[src/rtl/crc_serial_param.sv]
// Bit-serial CRC engine: GEN mode forwards the stream and appends the CRC,
// CHK mode absorbs stream plus CRC and reports whether the residual matched.
module crc_serial_param #(
  parameter int               CRC_W    = 5,
  parameter logic [CRC_W-1:0] POLY     = CRC_W'(5'h05),
  parameter logic [CRC_W-1:0] INIT     = CRC_W'(5'h1F),
  parameter bit               INV_OUT  = 1'b1,
  parameter logic [CRC_W-1:0] RESIDUAL = CRC_W'(5'h0C)
) (
  input  logic clk,
  input  logic rst,
  input  logic mode_chk,
  input  logic inb,
  input  logic recving,
  input  logic pause_out,
  output logic pause_in,
  output logic outb,
  output logic sending,
  output logic crc_done,
  output logic crc_ok
);

  localparam int CNT_W = (CRC_W > 2) ? $clog2(CRC_W) : 1;

  localparam logic [1:0] S_IDLE   = 2'd0;
  localparam logic [1:0] S_DATA   = 2'd1;
  localparam logic [1:0] S_SEND   = 2'd2;
  localparam logic [1:0] S_RESULT = 2'd3;

  logic [1:0]       state_q, state_d;
  logic [CRC_W-1:0] rem_q, rem_d;
  logic [CNT_W-1:0] cnt_q, cnt_d;
  logic             mode_q, mode_d;
  logic             take;

  // One LFSR step with the incoming bit folded into the feedback tap.
  function automatic logic [CRC_W-1:0] crc_step(input logic [CRC_W-1:0] r,
                                                input logic b);
    logic fb;
    fb = r[CRC_W-1] ^ b;
    return {r[CRC_W-2:0], 1'b0} ^ (fb ? POLY : '0);
  endfunction

  assign take = recving & ~pause_out;

  always_comb begin
    // NOTE: every output and next-state gets a default first so no path through
    // the case statement can leave a value unassigned and infer a latch.
    state_d  = state_q;
    rem_d    = rem_q;
    cnt_d    = cnt_q;
    mode_d   = mode_q;
    pause_in = 1'b0;
    outb     = 1'b0;
    sending  = 1'b0;
    crc_done = 1'b0;
    crc_ok   = 1'b0;

    case (state_q)
      S_IDLE: begin
        rem_d = INIT;
        cnt_d = '0;
        // The first bit of a stream is handled as a DATA bit, mode taken live.
        if (recving) begin
          mode_d   = mode_chk;
          state_d  = S_DATA;
          pause_in = pause_out;
          sending  = ~mode_chk;
          outb     = inb & ~mode_chk;
          if (take) rem_d = crc_step(INIT, inb);
        end
      end

      S_DATA: begin
        pause_in = pause_out;
        if (recving) begin
          sending = ~mode_q;
          outb    = inb & ~mode_q;
          if (take) rem_d = crc_step(rem_q, inb);
        end else begin
          state_d = mode_q ? S_RESULT : S_SEND;
          cnt_d   = '0;
        end
      end

      S_SEND: begin
        sending  = 1'b1;
        pause_in = 1'b1;
        outb     = rem_q[CRC_W-1] ^ INV_OUT;
        if (!pause_out) begin
          rem_d = {rem_q[CRC_W-2:0], 1'b0};
          cnt_d = cnt_q + CNT_W'(1);
          if (cnt_q == CNT_W'(CRC_W-1)) begin
            crc_done = 1'b1;
            state_d  = S_IDLE;
            rem_d    = INIT;
            cnt_d    = '0;
          end
        end
      end

      default: begin
        crc_done = 1'b1;
        crc_ok   = (rem_q == RESIDUAL);
        pause_in = 1'b1;
        state_d  = S_IDLE;
        rem_d    = INIT;
      end
    endcase
  end

  // NOTE: state updates use non-blocking assignments so every register samples
  // the pre-edge values; reset is synchronous and overrides the whole state.
  always_ff @(posedge clk) begin
    if (rst) begin
      state_q <= S_IDLE;
      rem_q   <= INIT;
      cnt_q   <= '0;
      mode_q  <= 1'b0;
    end else begin
      state_q <= state_d;
      rem_q   <= rem_d;
      cnt_q   <= cnt_d;
      mode_q  <= mode_d;
    end
  end

endmodule

[config.mk]
export PLATFORM = ihp-sg13g2
export DESIGN_NAME = crc_serial_param
export DESIGN_NICKNAME = d
export VERILOG_FILES = /design/src/rtl/crc_serial_param.sv
export SDC_FILE = /design/constraint.sdc
export NUM_CORES = 1
export LEC_CHECK = 0
export ABC_AREA = 1
export BUFFER_PORTS_ARGS = -buffer_cell sg13g2_buf_2
export CAP_MARGIN = 20
export CELL_PAD_IN_SITES_DETAIL_PLACEMENT = 2
export CELL_PAD_IN_SITES_GLOBAL_PLACEMENT = 2
export CORE_MARGIN = 25
export CORE_UTILIZATION = 34
export CTS_CLUSTER_SIZE = 8
export DETAILED_ROUTE_END_ITERATION = 12
export GPL_TIMING_DRIVEN = 1
export PLACE_DENSITY = 0.8
export SYNTH_ARGS = -nofsm -noshare
export SYNTH_HDL_FRONTEND = slang
export SYNTH_SLANG_ARGS = --single-unit
[constraint.sdc]
create_clock -name clk -period 0.99 [get_ports clk]
set_clock_uncertainty 0.05 [all_clocks]
set_input_delay 0 -clock clk [delete_from_list [all_inputs] [get_ports clk]]
set_output_delay 0 -clock clk [all_outputs]
set_load 0.1 [all_outputs]
Word-level counts from Yosys, hierarchy flattened
Cells that the tools add are included.
{"block": "op_classes", "bitwise_logic": 10, "addsub": 1, "n_eq_ne": 10, "mux": 31, "n_reduce_logical": 8}
{"operator": "$mux 5", "count": 6}
{"operator": "$mux 3", "count": 5}
{"operator": "$pmux 5 s3", "count": 1}
{"operator": "$ne 2x2->1 const B", "count": 6}
{"operator": "$mux 1", "count": 9}
{"operator": "$pmux 3 s3", "count": 1}
{"operator": "$mux 2", "count": 4}
{"operator": "$pmux 1 s3", "count": 2}
{"operator": "$pmux 2 s3", "count": 1}
{"operator": "$reduce_and 3->1", "count": 2}
{"operator": "$eq 5x4->1 const B", "count": 1}
{"operator": "$xor 5x3->5", "count": 1}
{"operator": "$not 1->1", "count": 4}
{"operator": "$not 2->4", "count": 1}
{"operator": "$pmux 1 s2", "count": 2}
{"operator": "$reduce_and 4->1", "count": 1}
{"operator": "$add 3x1->3 const B", "count": 1}
{"operator": "$and 1x1->1", "count": 3}
{"operator": "$eq 3x3->1 const B", "count": 1}
{"operator": "$reduce_bool 3->1", "count": 1}
{"operator": "$reduce_or 3->1", "count": 1}
{"operator": "$eq 2x1->1 const B", "count": 1}
{"operator": "$eq 2x2->1 const B", "count": 1}
{"operator": "$logic_not 2->1", "count": 1}
{"operator": "3 further kinds", "count": 3}
{"block": "totals", "out_inout_bits": 5, "reg_bits": 11, "word_cells": 64}

Depth between registers and ports, before layout
Gate-level depths: netlist of run 1.
{"block": "logic_depth", "word_depth": 6, "mapped_depth": 9, "mapped_depth_nobuf": 9}

Worst setup path before layout of run 1
OpenSTA, ideal clock, no wires.
{"block": "synth_timing", "kind": "reg-to-output", "start": "reg state_q[1]", "end": "out crc_ok", "path_slack_ns": -0.669, "arrival_ns": 1.609, "stages_incl_launch_ff": 3, "cell_sequence": "dfrbpq_1 > nand2_2 > nor4_1"}
{"block": "synth_via", "elab_chain_len": 3, "word_cells_on_any_way": 5, "classes_between": "eq/ne: 2; mux: 1; reduce/logical: 2"}
{"element": "start, declared", "line": "30", "text": "logic [1:0] state_q, state_d;"}
{"element": "start signal, assigned", "line": "121", "text": "state_q <= state_d;"}
{"element": "$eq 2x2->1 (tied with other cells)", "line": "59", "text": "case (state_q)"}
{"element": "$reduce_or 3->1 (no source line) (*)"}
{"element": "$mux 1 (*)", "line": "59"}
{"element": "end, declared", "line": "20", "text": "output logic crc_ok"}
Every way passes the cells marked *; elsewhere a longest branch is shown, timed or not.

Worst setup path in the final report of run 1
{"block": "layout_timing", "start": "reg state_q[1]", "end": "out outb"}
{"block": "layout_via", "elab_chain_len": 2, "word_cells_on_any_way": 4, "classes_between": "eq/ne: 2; mux: 1; reduce/logical: 1"}
{"element": "$eq 2x2->1 (tied with other cells)", "line": "59"}
{"element": "$pmux 1 s3 (*)", "line": "59"}
{"element": "end, declared", "line": "17", "text": "output logic outb,"}
Marks and branches as above.

==> impl_metrics.tcl, run 1 <==
set metrics [dict create \
    portBuffers 10 \
    startpoint "state_q[1]$_SDFFE_PP0P_" \
    clockBufferDepth 2 \
    crit_path_top_delay_cell "dfrbpq_2" \
    antenna_found_initial 0 \
    yosysSeqAreaShare 0.392 \
    synth_cell_type_count 23 \
    leakage_nw 124 \
    htreeDepth 1 \
    wirelength_um 4330 \
    crit_buf_inv 3 \
    hold_class "input pin to flop" \
    power_density_nw_per_um2 1100 \
    cts-buffers-inserted 3 \
    syn_area_um2 1370 \
    overflow 0 \
    die_w_um 114 \
    synth-seq-cells 11 \
    status "finished with violations" \
    drcViolationCount 0 \
    worst_path_largest_cell_delay_ps 230 \
    clock-sinks 11 \
    insertion_delay_ps 180 \
    grt_max_degree 8 \
    min-delay-start "mode_chk" \
    critPathKind "flop to primary output" \
    diodes 0 \
    tightest_slew_ps 189 \
    synth_area_per_cell_um2 12.5 \
    cp.arrival_ps 1050 \
    setup_viol 14 \
    clkTransAtPathRegs_ps 90 \
    dieHeight_um 114 \
    cp_top_family "simple AND/OR/NAND/NOR gates" \
    grt_pass1_vias 947 \
    syn2layout_area_growth_pct 40.4 \
    ios 11 \
    synth_cells 110 \
    dpl.hpwl_um 2670 \
    utilization 0.507 \
    violations "negative setup slack" \
    slew_violations 0 \
    stdcell_count 160 \
    cts_tree "done" \
    cp_data_required_time_ps 940 \
    fin_tns_setup_ps -764 \
    cp_max_fo 3 \
    drv_fanout 0 \
    timing.fmax_ghz 0.906 \
    start_util 0.361 \
    place_congestion 0.487 \
    path_cells "inv_4, nand2_2, inv_2, nand2_2, nand4_1, o21ai_1, buf_8" \
    drt_iter0_drc 38 \
    core_area_um2 3800 \
    cap_violations 0 \
    drtPass1Iterations 4 \
    fin_nets 167 \
    synth_warnings 1 \
    finalCritPeriodShare 1.12 \
    die-area_um2 12900 \
    post_drt_wl_per_cell_um 27.0 \
    crit_path_frequent_cell "nand2_2" \
    cp-end-kind "primary output" \
    yosys_most_used_dff "dfrbpq_1" \
    drive_above_1_share 0.350 \
    vias 912 \
    dp_cells 137 \
    vias_per_cell 5.70 \
    grt_pass1_wl_um 6600 \
    cts-root-buf "buf_2" \
    cp-start-kind "flop" \
    irDropWorstVdd_v 0.00924 \
    globalRouteTotalUtil 0.0481 \
    setup_slack_ps -114 \
    hold_ws_ps 5.88 \
    rsz0062_at_grt "yes" \
    fin_crit_ps 1100 \
    slew_headroom 0.925 \
    taps 0 \
    row_count 16 \
    hold_violations 0 \
    r2r_start "state_q[0]$_SDFFE_PP0P_" \
    ant_nets 0 \
]
-- metal layers --
layer   wire length [um]  global-route usage
Metal2              2600               0.136
Metal3              1580              0.0639
Metal4               143             0.00188
Metal5                 0                   0
-- report_power, final --
group,total [W],switching (W),internal [W]
registers,0.000787,0.0000686,0.000719
logic,0.00116,0.000735,0.000426
clock network,0.000178,0.000114,0.0000643
total,0.00213,0.000918,0.00121
-- stage by stage --
stage / power, W / instance area, um2 / worst slack, ps
after global placement: 0.00163 / 1630 / 45.0
after detailed placement: 0.00165 / 1630 / -15.5
after global routing: 0.00225 / 1930 / -184
final: 0.00213 / 1930 / -114
after floorplan: 0.00140 / 1470 / -316
after CTS: 0.00199 / 1860 / -69.7
-- state kept, by name, summed over array words and instances (netlist names) --
name	cells
state_q	2
rem_q	5
cnt_q	3
mode_q	1
-- placed cells by master, fill, tap and decap left out, types with 3 or more instances in the layout --
| master | n |
|---|---|
| buf_8 | 5 |
| inv_1 | 9 |
| inv_2 | 5 |
| nor2_1 | 8 |
| nor3_2 | 3 |
| tiehi | 11 |
| a21oi_1 | 6 |
| nand3_1 | 3 |
| dfrbpq_1 | 9 |
| nor2_2 | 8 |
| nand2_2 | 12 |
| nand2_1 | 25 |
| buf_2 | 16 |
| buf_1 | 18 |
| o21ai_1 | 5 |
-- kinds of logic after synthesis --
| logic type | count (synthesis) | synth area share |
|---|---|---|
| and+or+nand+nor | 66 | 0.410 |
| buffers and inverters | 16 | 0.0779 |
| xor gates and xnor gates | 2 | 0.0211 |
| AOI/OAI and AO/OA | 14 | 0.0938 |
| DFF | 11 | 0.392 |
| other | 1 | 0.00528 |
-- area by class of cell --
cell class,count,area [um2]
clock buffers,3,27.2
clock inverters,1,5.44
fillers,265,1870
inverters,15,102
multi-input cells,82,789
flip-flops and latches,11,543
tie cells,11,79.8
repair buffers,37,383
-- synth_stat cells (2+ instances only) --
cell / number / area [um2]
a21oi_1: 8 / 72.6
dfrbpq_1: 11 / 539
inv_1: 9 / 49.0
inv_2: 4 / 29.0
inv_4: 2 / 21.8
nand2_1: 30 / 218
nand2_2: 7 / 76.2
nand3_1: 3 / 27.2
nor2_1: 12 / 87.1
nor2_2: 4 / 43.5
nor3_1: 3 / 27.2
nor4_1: 2 / 21.8
o21ai_1: 5 / 45.4
-- worst paths after layout --
| path | cells past startpoint | slack (ps) | endpoint |
|---|---|---|---|
| hold / removal | 3 | 6 | mode_q$_SDFFE_PP0P_ |
| setup / recovery | 7 | -110 | outb |
| hold reg to reg | 2 | 320 | rem_q[4]$_SDFFE_PP1P_ |
| setup reg to reg | 9 | -80 | rem_q[2]$_SDFFE_PP1P_ |
-- repair_timing --
item | CTS | global route
gates resized for setup | 17 | 8
gates cloned | 0 | 0
endpoints found under the setup margin | 14 | 15
endpoints found under the hold margin | 2 | 0
pin swaps | 8 | 4
hold buffers | 1 | 0
setup buffers | 14 | 4
-- worst min-delay path: stages --
cell    delay, ps
buf_2          60
nor4_1         40
nor3_1         70
Power figures use the tool's default switching activity.
==> run 2, diff against run 1 <==
Settings changed: CORE_MARGIN 25 to 20.
==> impl_metrics.tcl, run 2 (synthesis results as in run 1) <==
set metrics [dict create \
    core_area_um2 3830 \
    r2r_cells 9 \
    most-common-layout-cells "27 x nand2_1, 22 x buf_1, 14 x buf_2" \
    status "finished with violations" \
    grt_max_degree 8 \
    vias_per_cell 5.70 \
    final_cell_area_um2 1960 \
    irDropWorstVdd_v 0.0199 \
    multi_input_area_um2 775 \
    fin_nets 171 \
    drtPass1Iterations 4 \
    post_drt_wl_per_cell_um 28.4 \
    clock-sinks 11 \
    cp-end-kind "flop" \
    dieHeight_um 104 \
    ant_nets 0 \
    insertion_delay_ps 180 \
    drt_iter0_drc 116 \
    cts-root-buf "buf_2" \
    slew_violations 0 \
    place_congestion 0.496 \
    hold_class "input pin to flop" \
    cp_data_required_time_ps 980 \
    power_density_nw_per_um2 1130 \
    drv_fanout 0 \
    tightest_slew_ps 188 \
    dpl.hpwl_um 2620 \
    hold_violations 0 \
    die_w_um 104 \
    cp-start-kind "flop" \
    ios 11 \
    largest_reg_flops 5 \
    globalRouteTotalUtil 0.0557 \
    die-area_um2 10700 \
    row_count 16 \
    portBuffers 10 \
    overflow 0 \
    taps 0 \
    rrSetupSlack_ps -160 \
    vias 934 \
    slew_headroom 0.925 \
    fill_cells 274 \
    finalCritPeriodShare 1.17 \
    layout_commonest_cell "nand2_1" \
    cts_tree "done" \
    fin_crit_ps 1150 \
    grt_pass1_wl_um 6400 \
    critPathKind "flop to flop" \
    cp_max_fo 5 \
    seq_area_um2 543 \
    clockBufferDepth 2 \
    antenna_found_initial 0 \
    setup_slack_ps -164 \
    cp.arrival_ps 1150 \
    htreeDepth 1 \
    drcViolationCount 0 \
    rsz0062_at_grt "yes" \
    wirelength_um 4650 \
    start_util 0.358 \
    r2r-end "rem_q[2]$_SDFFE_PP1P_" \
    timing.fmax_ghz 0.866 \
    setup_viol 14 \
    syn2layout_area_growth_pct 42.4 \
    clkTransAtPathRegs_ps 90 \
    drive_above_1_share 0.323 \
    violations "negative setup slack" \
    diodes 0 \
    top_regs "rem_q x5, cnt_q x3, state_q x2" \
    min-delay-start "mode_chk" \
    dpl_cell_area_um2 1620 \
    cts-buffers-inserted 3 \
    holdPathStages 3 \
    cap_violations 0 \
    hold_end "mode_q$_SDFFE_PP0P_" \
    leakage_nw 122 \
    top_register "rem_q" \
    startpoint "state_q[1]$_SDFFE_PP0P_" \
    r2r_start "state_q[1]$_SDFFE_PP0P_" \
    totalPowerFinal_w 0.00222 \
    grt_pass1_vias 903 \
]
[run 2: cell count changes in the layout (fill, tap and decap cells not counted)]
cell	previous run	this run
buf_2	16	14
dlygate4sd3_1	1	2
nor2_2	8	10
buf_1	18	22
nand2_1	25	27
nor2_1	8	6
nand2_2	12	10
buf_4	0	1
nor3_2	3	1
nor3_1	1	3
[run 2: area by class of cell]
cell class                      count  share of cell area
Multi-Input combinational cell     82               0.396
Sequential cell                    11               0.277
Timing Repair Buffer               41               0.217
Inverter                           15              0.0519
Tie cell                           11              0.0408
Clock buffer                        3              0.0139
Clock inverter                      1             0.00278
[run 2: power by group]
group,internal [W],switching [W]
clock,0.0000642,0.000111
sequential,0.000720,0.0000879
combinational,0.000459,0.000774
[run 2: per-stage QoR]
stage	hold WS, ps	util	setup WS [ps]	cells	setup TNS [ps]
3_3_place_gp	133	0.422	24.7	136	0
3_5_place_dp	137	0.422	-33.2	136	-78.7
6_report	34.2	0.510	-164	164	-1180
2_1_floorplan	84.4	-	-316	120	-435
4_1_cts	11.4	0.484	-68.4	154	-285
5_1_grt	26.1	0.510	-210	164	-2270
[run 2: metal layers]
| layer | track usage | part of all wire | wire length [um] |
|---|---|---|---|
| Metal5 | 0 | 0 | 0 |
| Metal4 | 0 | 0.040 | 187 |
| Metal3 | 0.0716 | 0.39 | 1800 |
| Metal2 | 0.164 | 0.57 | 2670 |
[run 2: critical path: stages, from the launching register on]
cell and delay [ps]:
dfrbpq_2 250, inv_4 40, nand2_2 60, buf_4 110, nor2_2 40, nor2_2 100
inv_2 60, buf_2 90, a21oi_1 110, nand2_1 100
[run 2: worst max path at each step]
stage	to	slack (ps)	cells after the start
after floorplan	outb	-320	6
after global placement	rem_q[3]$_SDFFE_PP1P_	20	8
after detailed placement	rem_q[4]$_SDFFE_PP1P_	-30	8
after CTS	outb	-70	7
after global routing	rem_q[2]$_SDFFE_PP1P_	-210	9
final	rem_q[2]$_SDFFE_PP1P_	-160	9
[run 2: repair_timing]
item,4_1_cts,5_1_grt
hold endpoints to repair,4,0
pin swaps,10,7
setup buffers,12,11
gates resized for setup,15,7
endpoints found under the setup margin,13,14
hold buffers,2,0
==> run 3, diff against run 2 <==
Settings changed: REMOVE_ABC_BUFFERS set to 1.
==> impl_metrics.tcl, run 3 (synthesis results as in run 1) <==
set metrics [dict create \
    status "finished with violations" \
    violations "negative setup slack" \
    drtPass1Iterations 4 \
    vias_per_cell 5.44 \
    wirelength_um 4060 \
    place_congestion 0.486 \
    grt_pass1_vias 934 \
    die-area_um2 10700 \
    die_w_um 104 \
    cts-root-buf "buf_2" \
    antenna_found_initial 0 \
    cp-end-kind "primary output" \
    top_regs "rem_q x5, cnt_q x3, state_q x2" \
    clockBufferDepth 2 \
    clock-sinks 11 \
    drcViolationCount 0 \
    tightest_slew_ps 224 \
    cp.arrival_ps 1110 \
    irDropWorstVdd_v 0.00962 \
    cp-start-kind "flop" \
    portBuffers 10 \
    drive_above_1_share 0.313 \
    power_density_nw_per_um2 1100 \
    dp_cells 138 \
    dieHeight_um 104 \
    wl_metal4_um 59 \
    crit_path_top_delay_cell "dfrbpq_2" \
    insertion_delay_ps 190 \
    overflow 0 \
    drt_iter0_drc 61 \
    wl_metal2_um 2370 \
    largest_reg_flops 5 \
    hold_class "input pin to flop" \
    stdcell_count 160 \
    cts_tree "done" \
    grt_pass1_wl_um 6110 \
    drv_fanout 0 \
    rsz0062_at_grt "yes" \
    fin_crit_ps 1160 \
    critPathKind "flop to primary output" \
    timing.fmax_ghz 0.860 \
    cap_violations 0 \
    vias 871 \
    post_drt_wl_per_cell_um 25.4 \
    top_register "rem_q" \
    start_util 0.358 \
    core_area_um2 3830 \
    most-common-layout-cells "23 x nand2_1, 20 x buf_1, 14 x nand2_2" \
    ios 11 \
    setup_slack_ps -173 \
    grt_max_degree 8 \
    layout_commonest_cell "nand2_1" \
    slew_violations 0 \
    globalRouteTotalUtil 0.0518 \
    syn2layout_area_growth_pct 43.3 \
    ant_nets 0 \
    leakage_nw 124 \
    dpl.hpwl_um 2450 \
    diodes 0 \
    worst_path_largest_cell_delay_ps 240 \
    hold_violations 0 \
    cp_max_fo 3 \
    fin_nets 167 \
    clkTransAtPathRegs_ps 90 \
    metal3WireLength_um 1630 \
    cts-buffers-inserted 3 \
    path_cells "inv_4, buf_8, nand2_2, nand4_1, o21ai_1, buf_16" \
    fin_tns_setup_ps -1510 \
    slew_headroom 0.911 \
    setup_viol 15 \
    utilization 0.514 \
    totalPowerFinal_w 0.00217 \
    htreeDepth 1 \
    cp_data_required_time_ps 940 \
    row_count 16 \
    fill_cells 264 \
    finalCritPeriodShare 1.17 \
    taps 0 \
]
-- run 3: cell type report --
type,count,area (um2),share of cell area
Timing Repair Buffer,37,443,0.225
Tie cell,11,79.8,0.0406
Multi-Input combinational cell,82,769,0.391
Sequential cell,11,543,0.276
Inverter,15,102,0.0516
Clock inverter,1,5.44,0.00276
Clock buffer,3,27.2,0.0138
-- run 3: worst max-delay path, delay by kind of cell (launching register included) --
family / cells / cell delay, ps
and+or+nand+nor: 2 / 190
buffers and inverters: 3 / 260
DFF: 1 / 240
AOI/OAI and AO/OA: 1 / 240
-- run 3: metrics by stage --
stage	area [um2]	hold slack, ps	setup WS, ps
global route	1970	30.7	-234
detailed placement	1630	165	-70.4
floorplan	1440	2.72	-669
CTS	1890	24.0	-145
global placement	1630	162	-22.4
finish	1970	11.9	-173
-- run 3: path summary, 6_finish.rpt --
path	depth (start not counted)	endpoint	startpoint	slack [ps]
min	3	mode_q$_SDFFE_PP0P_	mode_chk	10
max reg2reg	10	rem_q[1]$_SDFFE_PP1P_	state_q[0]$_SDFFE_PP0P_	-140
max	6	outb	state_q[0]$_SDFFE_PP0P_	-170
min reg2reg	2	cnt_q[1]$_SDFFE_PP0P_	cnt_q[1]$_SDFFE_PP0P_	280
-- run 3: timing repair --
item,CTS,global route
setup endpoints to repair,13,15
hold buffers,2,0
endpoints found under the hold margin,2,0
setup buffers,13,6
pin swaps,3,7
gates resized for setup,16,13
-- run 3: power breakdown --
group | total, W | internal (W) | switching (W)
combinational | 0.00120 | 0.000478 | 0.000721
clock | 0.000182 | 0.0000643 | 0.000118
sequential | 0.000788 | 0.000719 | 0.0000691
total | 0.00217 | 0.00126 | 0.000908
-- run 3: metal layers --
metal   GRT usage  up-vias  part of all wire
Metal4          0        0             0.015
Metal3     0.0743       11              0.40
Metal5          0        -                 0
Metal1          -      448                 -
Metal2      0.142      412              0.58
